This design was run with a modified .lib file in place of the original IHP SG13G2 PDK's. Gate delays, capacitances and power were changed (see the excerpt below), so these are not the results of the original IHP SG13G2. The PDK's .lef, .gds and wire RC files are unchanged.

`src/rtl/demux_1to8_module.sv`:
```
// 1-to-N demultiplexer: steers Din onto lane S and drives IDLE_VAL on every other lane.
// The output stage is either registered on clk with async active-low reset, or purely combinational.
module demux_1to8_module #(
   parameter int unsigned           SEL_W    = 3,
   parameter int unsigned           DATA_W   = 1,
   parameter bit                    OUT_REG  = 1'b1,
   parameter logic [DATA_W-1:0]     IDLE_VAL = '0
) (
   input  logic                          clk,
   input  logic                          rst_n,
   input  logic [DATA_W-1:0]             Din,
   input  logic [SEL_W-1:0]              S,
   output logic [DATA_W*(2**SEL_W)-1:0]  Y
);

   localparam int unsigned N = 2 ** SEL_W;

   logic [DATA_W*N-1:0] next_y;
   logic [DATA_W*N-1:0] idle_bus;

   always_comb begin
      idle_bus = '0;
      for (int k = 0; k < N; k++) begin
         idle_bus[k*DATA_W +: DATA_W] = IDLE_VAL;
      end
   end

   // An X/Z select makes the equality unknown, which falls to the idle branch.
   always_comb begin
      next_y = idle_bus;
      for (int k = 0; k < N; k++) begin
         if (S == SEL_W'(k)) begin
            next_y[k*DATA_W +: DATA_W] = Din;
         end
      end
   end

   if (OUT_REG) begin : g_reg
      logic [DATA_W*N-1:0] y_q;

      always_ff @(posedge clk or negedge rst_n) begin
         if (!rst_n) begin
            y_q <= idle_bus;
         end else begin
            y_q <= next_y;
         end
      end

      assign Y = y_q;
   end else begin : g_comb
      assign Y = next_y;
   end

endmodule

```
`config.mk`:
```
export PLATFORM = ihp-sg13g2
export DESIGN_NAME = demux_1to8_module
export DESIGN_NICKNAME = d
export VERILOG_FILES = /design/src/rtl/demux_1to8_module.sv
export SDC_FILE = /design/constraint.sdc
export NUM_CORES = 1
export LEC_CHECK = 0
export BUFFER_PORTS_ARGS = -buffer_cell sg13g2_buf_2
export CAP_MARGIN = 5
export CORE_AREA = 20 20 83 86
export DETAILED_ROUTE_END_ITERATION = 16
export DIE_AREA = 0 0 103 106
export LIB_FILES = /design/modified/sg13g2_stdcell_typ_1p20V_25C.lib
export PLACE_DENSITY = 0.41
export SYNTH_ARGS = -nofsm -noshare
export SYNTH_HDL_FRONTEND = slang
export SYNTH_SLANG_ARGS = --single-unit
```
`constraint.sdc`:
```
create_clock -name clk -period 1.1 [get_ports clk]
set_input_delay 0.22 -clock clk [delete_from_list [all_inputs] [get_ports clk]]
set_output_delay 0.22 -clock clk [all_outputs]
set_load 0.01 [all_outputs]
```
`ihp-sg13g2_excerpts/config.mk`:
```
# From ihp-sg13g2/config.mk (excerpt)
# The design's config.mk overrides what is set with ?=.
export DONT_USE_CELLS += \
sg13g2_lgcp_1 \
sg13g2_sighold \
sg13g2_slgcp_1 \
sg13g2_dfrbp_2
export IO_PLACER_V ?= Metal2
export IO_PLACER_H ?= Metal3
export CORE_MARGIN ?= 17.5
export PLACE_DENSITY ?= 0.65
export MIN_ROUTING_LAYER    ?= Metal2
export MAX_ROUTING_LAYER    ?= Metal5
```
`ihp-sg13g2_excerpts/tech.lef`:
```
# From ihp-sg13g2/lef/sg13g2_tech.lef (excerpt)
LAYER Metal2
  TYPE ROUTING ;
  DIRECTION VERTICAL ;
  PITCH 0.48 ;
  WIDTH 0.20 ;
END Metal2
LAYER Metal3
  TYPE ROUTING ;
  DIRECTION HORIZONTAL ;
  PITCH 0.42 ;
  WIDTH 0.20 ;
END Metal3
LAYER Metal4
  TYPE ROUTING ;
  DIRECTION VERTICAL ;
  PITCH 0.48 ;
  WIDTH 0.20 ;
END Metal4
LAYER Metal5
  TYPE ROUTING ;
  DIRECTION HORIZONTAL ;
  PITCH 0.42 ;
  WIDTH 0.20 ;
END Metal5
# From ihp-sg13g2/lef/sg13g2_stdcell.lef (excerpt)
SITE CoreSite
  CLASS CORE ;
  SIZE 0.48 BY 3.78 ;
END CoreSite
```
`ihp-sg13g2_excerpts/setRC.tcl`:
```
# From ihp-sg13g2/setRC.tcl (excerpt)
# Resistance in kohm and capacitance in pF, per um of wire. Final timing uses extracted values instead.
set_layer_rc -layer Metal2 -resistance 2.53519E-03 -capacitance 1.69121E-04
set_layer_rc -layer Metal3 -resistance 1.54329E-03 -capacitance 1.82832E-04
set_layer_rc -layer Metal4 -resistance 6.31424E-04 -capacitance 1.66454E-04
set_layer_rc -layer Metal5 -resistance 6.84051E-04 -capacitance 8.57431E-05
set_wire_rc -signal -resistance 2.07259E-03 -capacitance 1.73072E-04
set_wire_rc -clock -resistance 2.48603E-03 -capacitance 1.44812E-04
```
`ihp-sg13g2_excerpts/modified/cells.lib`:
```
/* modified .lib (not the original values) */
/* An excerpt, not the whole library; the values are the modified ones that the flow read. It holds,
   for a selection of cell families, the type with the most total area after synthesis of run 1.
   Some cells of the worst setup path after synthesis of run 1 are included. Some of that path's
   arcs have their delay table, with only the index points near the path's slews and loads. Further
   tables are examples, with their first few index points only. Other cells, attributes and tables
   are omitted. */
/* /design/modified/sg13g2_stdcell_typ_1p20V_25C.lib (modified) */
library (sg13g2_stdcell_typ_1p20V_25C) {
  delay_model : table_lookup;
  capacitive_load_unit (1,pf);
  leakage_power_unit : "1pW";
  time_unit : "1ns";
  voltage_unit : "1V";
  nom_voltage : 1.2;
  power_lut_template (POWER_7x7ds1) {
    variable_1 : input_transition_time;
    variable_2 : total_output_net_capacitance;
  }
  lu_table_template (TIMING_DELAY_7x7ds1) {
    variable_1 : input_net_transition;
    variable_2 : total_output_net_capacitance;
  }
  power_lut_template (passive_POWER_7x1ds1) {
    variable_1 : input_transition_time;
  }
  cell (sg13g2_dfrbpq_1) {
    area : 48.9888;
    cell_leakage_power : 561.568;
    pin (Q) {
      direction : "output";
      function : "IQ";
      max_capacitance : 0.3;
      timing () {
        related_pin : "CLK";
        timing_sense : non_unate;
        timing_type : rising_edge;
        cell_rise (TIMING_DELAY_7x7ds1) {
          index_1 ("0.0186, 0.0966, 0.174");
          index_2 ("0.001, 0.0234, 0.039");
          values ( \
            "0.206332, 0.292454, 0.349631", \
            "0.255926, 0.342807, 0.400137", \
            "0.289809, 0.37653, 0.433846" \
          );
        }
      }
    }
    pin (CLK) {
      direction : "input";
      capacitance : 0.00210496;
      internal_power () {
        rise_power (passive_POWER_7x1ds1) {
          index_1 ("0.0186, 0.0966, 0.174");
          values ( \
            "0.0121515, 0.0117266, 0.0117556" \
          );
        }
      }
    }
    pin (D) {
      direction : "input";
      capacitance : 0.00107891;
    }
    pin (RESET_B) {
      direction : "input";
      capacitance : 0.00386586;
    }
    ff (IQ,IQN) {
      clear : "RESET_B'";
      clocked_on : "CLK";
      next_state : "D";
    }
  }
  cell (sg13g2_nand2b_1) {
    area : 9.072;
    cell_leakage_power : 118.329;
    pin (Y) {
      direction : "output";
      function : "!(!A_N*B)";
      max_capacitance : 0.3;
      internal_power () {
        related_pin : "B";
        rise_power (POWER_7x7ds1) {
          index_1 ("0.0186, 0.0966");
          index_2 ("0.001, 0.0234");
          values ( \
            "0.00317784, 0.00341601", \
            "0.00295281, 0.00321084" \
          );
        }
      }
    }
    pin (A_N) {
      direction : "input";
      capacitance : 0.00188343;
    }
    pin (B) {
      direction : "input";
      capacitance : 0.00254131;
    }
  }
  cell (sg13g2_nand2b_2) {
    area : 14.5152;
    pin (Y) {
      direction : "output";
      function : "!(!A_N*B)";
      max_capacitance : 0.6;
      timing () {
        related_pin : "A_N";
        timing_sense : positive_unate;
        timing_type : combinational;
        cell_fall (TIMING_DELAY_7x7ds1) {
          index_1 ("0.0186, 0.0966");
          index_2 ("0.001, 0.0468, 0.078");
          values ( \
            "0.0951614, 0.212703, 0.288121", \
            "0.138297, 0.256093, 0.331608" \
          );
        }
      }
    }
    pin (A_N) {
      direction : "input";
      capacitance : 0.00184773;
    }
    pin (B) {
      direction : "input";
      capacitance : 0.00471715;
    }
  }
  cell (sg13g2_nor2_1) {
    area : 7.2576;
    cell_leakage_power : 114.434;
    pin (Y) {
      direction : "output";
      function : "!(A+B)";
      max_capacitance : 0.3;
      internal_power () {
        related_pin : "B";
        rise_power (POWER_7x7ds1) {
          index_1 ("0.0186, 0.0966");
          index_2 ("0.001, 0.0234, 0.039");
          values ( \
            "0.00231879, 0.0027525, 0.0027551", \
            "0.0022322, 0.00248956, 0.00252643" \
          );
        }
      }
    }
    pin (A) {
      direction : "input";
      capacitance : 0.00234132;
    }
    pin (B) {
      direction : "input";
      capacitance : 0.00224768;
    }
  }
  cell (sg13g2_nor3_2) {
    area : 16.3296;
    pin (Y) {
      direction : "output";
      function : "!(A+B+C)";
      max_capacitance : 0.6;
      timing () {
        related_pin : "C";
        timing_sense : negative_unate;
        timing_type : combinational;
        cell_rise (TIMING_DELAY_7x7ds1) {
          index_1 ("0.0186, 0.0966, 0.174");
          index_2 ("0.001, 0.0468, 0.078");
          values ( \
            "0.0337975, 0.185074, 0.285254", \
            "0.050755, 0.206472, 0.307176", \
            "0.0611675, 0.228817, 0.329479" \
          );
        }
      }
    }
    pin (A) {
      direction : "input";
      capacitance : 0.00443496;
    }
    pin (B) {
      direction : "input";
      capacitance : 0.00442889;
    }
    pin (C) {
      direction : "input";
      capacitance : 0.00429032;
    }
  }
}
```
Results with the modified .lib:
Word level (Yosys, flattened, before mapping)
Index checks and enable logic that the tools add are counted.
- input bits: 6
- output and inout bits: 8
- flip-flop bits (word level): 8
- logic and storage cells: 17
- reductions and logical operators: 1
- mux-type cells: 8
- eq/ne operators: 7
- operator list (cell ; number):
    == test 3 bit (second input constant) ; 4
    two-way mux 1 bit ; 8
    == test 3 x 2 -> 1 bit (second input constant) ; 2
    == test 3 x 1 -> 1 bit (second input constant) ; 1
    zero test 3 bit ; 1

Depth between registers and ports, before layout
Gate-level depths: netlist of run 1.
- depth after elaboration: 2
- gate-level depth with buffers: 2
- depth with buffers taken out: 2

Least setup slack after synthesis of run 1
No wires, ideal clock.
- path type: input-to-reg
- from: input S[2]
- to: register g_reg.y_q[0], in the netlist Y[0]
- stages on the path: 2
- required time: 0.940 ns
- path buffers: 0
- data arrival time: 0.371 ns
- library setup time: 0.160 ns
- path slack: 0.569 ns
- path through: nand2b_2 > nor3_2
- longest elaborated chain between the ends: 2
- ends and longest elaborated chain (what ; RTL line ; text):
    start, declared ; 12 ; input logic [SEL_W-1:0] S,
    zero test 3 bit ; 32 ; if (S == SEL_W'(k)) begin
    two-way mux 1 bit ; 32 ;
    named net next_y[0] ; 18 ; logic [DATA_W*N-1:0] next_y;
    end signal, assigned ; 43 ; y_q <= idle_bus;
    end signal, assigned ; 45 ; y_q <= next_y;
    end, declared ; 39 ; logic [DATA_W*N-1:0] y_q;
The timed path passes the listed nets, and every way through them passes these cells.

Worst setup path after layout of run 1
- from: register g_reg.y_q[0], in the netlist Y[0]
- to: output Y[0]
- RTL lines (what ; RTL line ; text):
    end, declared ; 13 ; output logic [DATA_W*(2**SEL_W)-1:0] Y
No word-level cell between the ends.

Use of the excerpt's cells after synthesis of run 1
- cells by type (cell ; number ; total area (um2)):
    dfrbpq_1 ; 8 ; 391.9
    nor2_1 ; 6 ; 43.5
    nand2b_1 ; 2 ; 18.1
    nor3_2 ; 1 ; 16.3
    nand2b_2 ; 1 ; 14.5
    types not in the excerpt (2) ; 3 ; 23.6
    total ; 21 ; 508.0

Cell delays on the worst setup path before layout of run 1
No wires, ideal clock.
- path type: input-to-reg
- arrival at the input port: 0.2200 ns
- arcs (cell ; arc ; edge in and out ; input slew (ns) ; fanout ; output load (pF) ; arc delay (ns) ; output arrival (ns)):
    nand2b_2 ; A_N->Y ; fall->fall ; 0.0000 ; 4 ; 0.0107 ; 0.1098 ; 0.3298
    nor3_2 ; C->Y ; fall->rise ; 0.0533 ; 1 ; 0.0011 ; 0.0416 ; 0.3714
- data arrival time: 0.3714 ns
- required time: 0.9404 ns
- path slack: 0.5690 ns

Results with the modified .lib:
==> results of run 1 <==
## cell type report
cell class | count | area (µm²) | area share
Clock buffer | 3 | 27.2 | 0.0417
Multi-Input combinational cell | 13 | 116 | 0.178
Sequential cell | 8 | 392 | 0.600
Timing Repair Buffer | 13 | 118 | 0.181
## final timing paths
| kind | from | endpoint | slack (ns) | cells after the start |
|---|---|---|---|---|
| max in group asynchronous | rst_n | Y[0]$_DFF_PN0_ | 0.74 | 1 |
| min | S[1] | Y[0]$_DFF_PN0_ | 0.19 | 2 |
| max | Y[0]$_DFF_PN0_ | Y[0] | 0.33 | 1 |
| min in group asynchronous | rst_n | Y[1]$_DFF_PN0_ | 0.33 | 1 |
## power by group
group	switching, mW	internal, mW
Sequential	0.000930	0.440
Combinational	0.0138	0.0166
Clock	0.0491	0.0684
## per-layer routing
layer / global-route usage / up-vias
Metal4: 0 / 0
Metal1: - / 105
Metal5: 0 / -
Metal2: 0.0225 / 90
Metal3: 0.0336 / 0
## per-stage QoR
step / power [mW] / hold slack [ns] / utilization / std cells / instance area [µm²]
CTS: 0.592 / 0.185 / 0.173 / 37 / 653
detailed placement: 0.479 / 0.396 / 0.166 / 34 / 626
global placement: 0.478 / 0.395 / 0.166 / 34 / 626
finish: 0.589 / 0.188 / 0.173 / 37 / 653
floorplan: 0.458 / 0.280 / - / 21 / 508
global route: 0.605 / 0.177 / 0.173 / 37 / 653
## cells by family after synthesis
logic type | after synthesis | synth area share
and+or+nand+nor | 13 | 0.229
DFF | 8 | 0.771
## cells in the final DEF (no fill, tap or decap), drive strengths merged
master and n:
nand2b 3, nand2 2, nor3 2, dfrbpq 8, nor2 6, buf 16
==> impl_results.md, run 1 <==
* Outcome: finished, final reports clean
* Pins over their fanout limit at 0
* N_diodes at 0
* Post-Route WL at 1.03 mm
* HP Class: input port to flip-flop
* Starting Density at 0.135
* Final setup margin at 0.326 ns
* Mean Syn Cell Area at 24.2 µm²
* Crit. End Element: output port
* Setup_tns at 0 ns
* Cell with the most instances after synthesis: dfrbpq_1
* Routed WL per cell at 27.7 µm
* Initial antenna violation count at 0
* Synthesized area at 508 µm²
* # rows at 16
* Root buffer cell: buf_2
* First-pass GRT wire length at 1.45 mm
* Metal2 wire length at 327 µm
* Prevailing post-synth register cell: dfrbpq_1
* Die X at 103 µm
* CTS H-tree lvls at 1
* Post-layout nets at 45
* Area leader, netlist: dfrbpq_1
* Arrival time of the worst setup path at 0.55 ns
* RSZ-0062 raised after global routing: false
* Metal4 wire length at 0 µm
* Syn. warnings at 1
* Worst path bufs/invs at 1
* Min Tclk post-route at 0.774 ns
* Sequential area share after synthesis at 0.771
* Post-CTS resize count at 0
* Largest net degree at the start of global routing at 9
* Crit path max fanout at 1
* Grt ovf at 0
* CP top delay family: flip-flops
* Clk buf depth at 2
* Max Cap Viol at 0
* Die Y at 106 µm
* Total CTS buffers at 3
* Critical path type: flip-flop to output port
* Max reg flops at 8
* Metal3 wire len at 698 µm
* Vias per cell at 5.27
* Core area at 0.00377 mm²
* Max incr delay on CP at 0.24 ns
* Leak at 299 nW
* P&R area growth vs syn at 28.6%
* Syn_nets at 27
* CP Launch Type: flip-flop
* # hold bufs at CTS at 0
* Share of layout cells above drive strength 1 at 0.486
* Post-synthesis cell type count at 7
* Hold Vio Cnt, Final at 0
* Post-synthesis cell count at 21
* Synth Register Bits at 8
* CP max-delay cell: dfrbpq_1
* DIE AREA at 0.0109 mm²
* DR pass1 iterations at 3
* # fillers at 276
* Clock slew at reported path FFs at 0.05 ns
* Post-route ant nets at 0
* Achievable Freq at 1290 MHz
* Fin crit share at 0.704
* Synth top cells by count: dfrbpq_1 (8), nor2_1 (6), nand2_1 (2), nand2b_1 (2)
* Buffers on Ports at 13
* Power Density at 902 mW/mm²
* Final Wtd Congestion at 0.513
* Dominant cells by area after synthesis: dfrbpq_1 (77%), nor2_1 (8.6%), nand2b_1 (3.6%)
* Worst vdd ir at 1.32 mV
* Via count at 195
* Slew headroom at 0.953
* Critical path cell sequence: buf_2
* Tap cells at 0
* Worst-Margin Slew at 0.119 ns
* DR iter-0 viols at 8
* Post-synth top area share at 0.771
* I/O pin total at 14
* CTS tree: built
* Worst EP required at 0.88 ns
* Setup violators final at 0
* Vias in the first global route at 218
* Top sig layer: Metal3
* Setup repair bufs after CTS at 0
* Dpl ws at 0.434 ns
* Clock sinks at 8
* Final slew viol count at 0
* DRC Markers at 0
* GR Util All Layers at 0.0145
Power figures use the tool's default switching activity.
==> run 2, diff against run 1 <==
- clock period: 1.1 -> 0.8 ns (I/O delays scaled with it)
Results with the modified .lib:
==> impl_results.md, run 2 (synthesis results as in run 1) <==
* Outcome: finished, final reports clean
* CP max-delay cell: dfrbpq_1
* Critical path type: flip-flop to output port
* Clock slew at reported path FFs at 0.05 ns
* Final Wtd Congestion at 0.510
* Die X at 103 µm
* Initial antenna violation count at 0
* Core area at 0.00377 mm²
* Post-Route WL at 1.03 mm
* Leak at 295 nW
* Slew headroom at 0.953
* FF/Latch Area at 392 µm²
* DR pass1 iterations at 2
* Max Cap Viol at 0
* Worst-Margin Slew at 0.118 ns
* Critical path cell sequence: buf_2
* Fin crit share at 0.878
* Area occupied by multi-input gates at 116 µm²
* Buffers on Ports at 13
* CTS H-tree lvls at 1
* Placed cells at 34
* Root buffer cell: buf_2
* Total CTS buffers at 3
* Setup_tns at 0 ns
* Tap cells at 0
* Worst path bufs/invs at 1
* # fillers at 286
* Crit path max fanout at 1
* Post-layout nets at 45
* CP Launch Type: flip-flop
* Via count at 197
* CP top delay family: flip-flops
* Achievable Freq at 1420 MHz
* CTS tree: built
* Metal3 wire len at 662 µm
* Starting Density at 0.135
* Vias per cell at 5.32
* Hold Vio Cnt, Final at 0
* Grt ovf at 0
* Power Density at 1240 mW/mm²
* Min Tclk post-route at 0.702 ns
* Clk buf depth at 2
* N_diodes at 0
* Most common cell after layout, fill and taps aside: buf_2
* Die Y at 106 µm
* Dpl ws at 0.198 ns
* Final setup margin at 0.0980 ns
* Clock sinks at 8
* Largest net degree at the start of global routing at 9
* HP Class: input port to flip-flop
* I/O pin total at 14
* # hold bufs at CTS at 0
* DR iter-0 viols at 5
* Crit. End Element: output port
* Non-filler cells, final at 37
* Max incr delay on CP at 0.24 ns
* GR Util All Layers at 0.0146
* Metal4 wire length at 1 µm
* RSZ-0062 raised after global routing: false
* Post-route ant nets at 0
* Pins over their fanout limit at 0
* # rows at 16
* Worst vdd ir at 0.543 mV
* Routed WL per cell at 27.8 µm
* Commonest cells after routing, fill and taps aside: buf_2 (16), dfrbpq_1 (8), nor2_1 (6), nand2_1 (2), nand2b_1 (2)
* First-pass GRT wire length at 1.50 mm
* P&R area growth vs syn at 28.6%
* DIE AREA at 0.0109 mm²
* Final slew viol count at 0
* Worst EP required at 0.64 ns
* Vias in the first global route at 221
* Setup repair bufs after CTS at 0
* Post-CTS resize count at 0
* DRC Markers at 0
* Arrival time of the worst setup path at 0.54 ns
* Setup violators final at 0
* Metal2 wire length at 364 µm
* Max reg flops at 8
* Share of layout cells above drive strength 1 at 0.486
## run 2: cell counts in the layout (fill, tap and decap cells not counted)
Identical to the previous run, type by type.
## run 2: through the flow
| step | hold WS [ns] | utilization | area [µm²] | total power [mW] |
|---|---|---|---|---|
| after detailed placement | 0.337 | 0.166 | 626 | 0.658 |
| after global placement | 0.338 | 0.166 | 626 | 0.658 |
| after global routing | 0.120 | 0.173 | 653 | 0.831 |
| after floorplan | 0.220 | - | 508 | 0.630 |
| after CTS | 0.128 | 0.173 | 653 | 0.811 |
| final | 0.136 | 0.173 | 653 | 0.807 |
## run 2: path summary, 6_finish.rpt
path	startpoint	endpoint	slack (ns)	cells after the start
max in group asynchronous	rst_n	Y[2]$_DFF_PN0_	0.50	1
worst min-delay path	S[0]	Y[0]$_DFF_PN0_	0.14	2
worst max-delay path	Y[3]$_DFF_PN0_	Y[3]	0.1	1
min in group asynchronous	rst_n	Y[3]$_DFF_PN0_	0.27	1
## run 2: area by class of cell
| class | instances | area share |
|---|---|---|
| clock buffer | 3 | 0.0417 |
| timing repair buffer | 13 | 0.181 |
| sequential | 8 | 0.600 |
| multi-input combinational | 13 | 0.178 |
## run 2: power breakdown
group	switching (mW)	total (mW)	internal (mW)
logic	0.0187	0.0416	0.0228
clock network	0.0652	0.159	0.0939
registers	0.00110	0.606	0.605
total	0.0850	0.807	0.722
## run 2: per-layer routing
metal   vias to the layer above  track usage  part of all wire
Metal5                        -            0                 0
Metal4                        0            0           0.00097
Metal3                        2       0.0306              0.64
Metal2                       90       0.0271              0.35
Metal1                      105            -                 -
==> run 3, diff against run 2 <==
- BUFFER_PORTS_ARGS: -buffer_cell sg13g2_buf_2 -> -buffer_cell sg13g2_buf_4
- REMOVE_ABC_BUFFERS: default -> 1
Results with the modified .lib:
==> impl_results.md, run 3 (synthesis results as in run 1) <==
* DIE AREA at 0.0109 mm²
* Crit path max fanout at 1
* CTS tree: built
* Worst-Margin Slew at 0.106 ns
* Clk buf depth at 2
* Via count at 210
* Final slew viol count at 0
* Core area at 0.00377 mm²
* Power Density at 1130 mW/mm²
* Post-route ant nets at 0
* Fin crit share at 0.907
* Worst path bufs/invs at 1
* Cell Area, Placed at 697 µm²
* Net Sw Frac at 0.105
* Net Sw Power at 0.0864 mW
* Post-layout nets at 45
* Final Wtd Congestion at 0.507
* Final core occ at 0.192
* Most common cell after layout, fill and taps aside: buf_4
* CTS H-tree lvls at 1
* CP Launch Type: flip-flop
* Post-CTS resize count at 0
* HP Class: input port to flip-flop
* P_int at 0.734 mW
* Fin area at 724 µm²
* Arrival time of the worst setup path at 0.57 ns
* GR Util All Layers at 0.0145
* Max Cap Viol at 0
* Max reg flops at 8
* Critical path cell sequence: buf_4
* Setup_tns at 0 ns
* Worst EP required at 0.64 ns
* N_diodes at 0
* DR pass1 iterations at 2
* Max incr delay on CP at 0.25 ns
* Outcome: finished, final reports clean
* # hold bufs at CTS at 0
* Worst vdd ir at 6.34 mV
* Clock sinks at 8
* Min Tclk post-route at 0.725 ns
* RSZ-0062 raised after global routing: false
* Tap cells at 0
* Worst hold slack at 0.129 ns
* Die X at 103 µm
* Share of layout cells above drive strength 1 at 0.486
* Combinational group share of total power at 0.065
* CP top delay family: flip-flops
* Slew headroom at 0.958
* # fillers at 272
* Clock Power Share at 0.195
* Sequential Power Share at 0.739
* # rows at 16
* I/O pin total at 14
* Post-Route WL at 1.04 mm
* Buffers on Ports at 13
* Pins over their fanout limit at 0
* Die Y at 106 µm
* Final setup margin at 0.0747 ns
* DRC Markers at 0
* Initial antenna violation count at 0
* Leak at 295 nW
* Dpl ws at 0.193 ns
* Largest net degree at the start of global routing at 9
* Vias per cell at 5.68
* Hold Vio Cnt, Final at 0
* First-pass GRT wire length at 1.52 mm
* Grt ovf at 0
* Critical path type: flip-flop to output port
* DR iter-0 viols at 11
* Total CTS buffers at 3
* Starting Density at 0.135
* Setup violators final at 0
* Clock slew at reported path FFs at 0.05 ns
* Crit. End Element: output port
* P&R area growth vs syn at 42.5%
* CP max-delay cell: dfrbpq_1
* Vias in the first global route at 252
* Achievable Freq at 1380 MHz
* Commonest cells after routing, fill and taps aside: buf_4 (13), dfrbpq_1 (8), nor2_1 (6), buf_2 (3)
* Root buffer cell: buf_2
* Setup repair bufs after CTS at 0
* Routed WL per cell at 28.1 µm
-- run 3: final cells by class --
type / count / area (µm²) / share of cell area
Sequential cell: 8 / 392 / 0.541
Timing Repair Buffer: 13 / 189 / 0.261
Multi-Input combinational cell: 13 / 116 / 0.160
Clock buffer: 3 / 27.2 / 0.0376
-- run 3: per-layer routing --
layer,global-route usage,wire length [µm]
Metal2,0.0225,308
Metal3,0.0336,730
Metal5,0,0
Metal4,0,0
-- run 3: worst paths after layout --
path,endpoint,cells after the start,slack (ns),startpoint
worst max-delay path,Y[0],1,0.07,Y[0]$_DFF_PN0_
worst min-delay path,Y[0]$_DFF_PN0_,2,0.13,S[0]
max in group asynchronous,Y[4]$_DFF_PN0_,1,0.54,rst_n
min in group asynchronous,Y[7]$_DFF_PN0_,1,0.24,rst_n
-- run 3: stage by stage --
stage                     total power [mW]  std cells
after detailed placement             0.671         34
after CTS                            0.826         37
after floorplan                      0.630         21
final                                0.821         37
after global placement               0.670         34
after global routing                 0.844         37
-- run 3: power groups by stage --
stage | registers, mW | logic, mW | clock network (mW)
6_report | 0.607 | 0.0536 | 0.160
3_3_place_gp | 0.616 | 0.0542 | 0
2_1_floorplan | 0.618 | 0.0122 | 0
5_1_grt | 0.606 | 0.0591 | 0.180
4_1_cts | 0.606 | 0.0551 | 0.164
3_5_place_dp | 0.616 | 0.0549 | 0
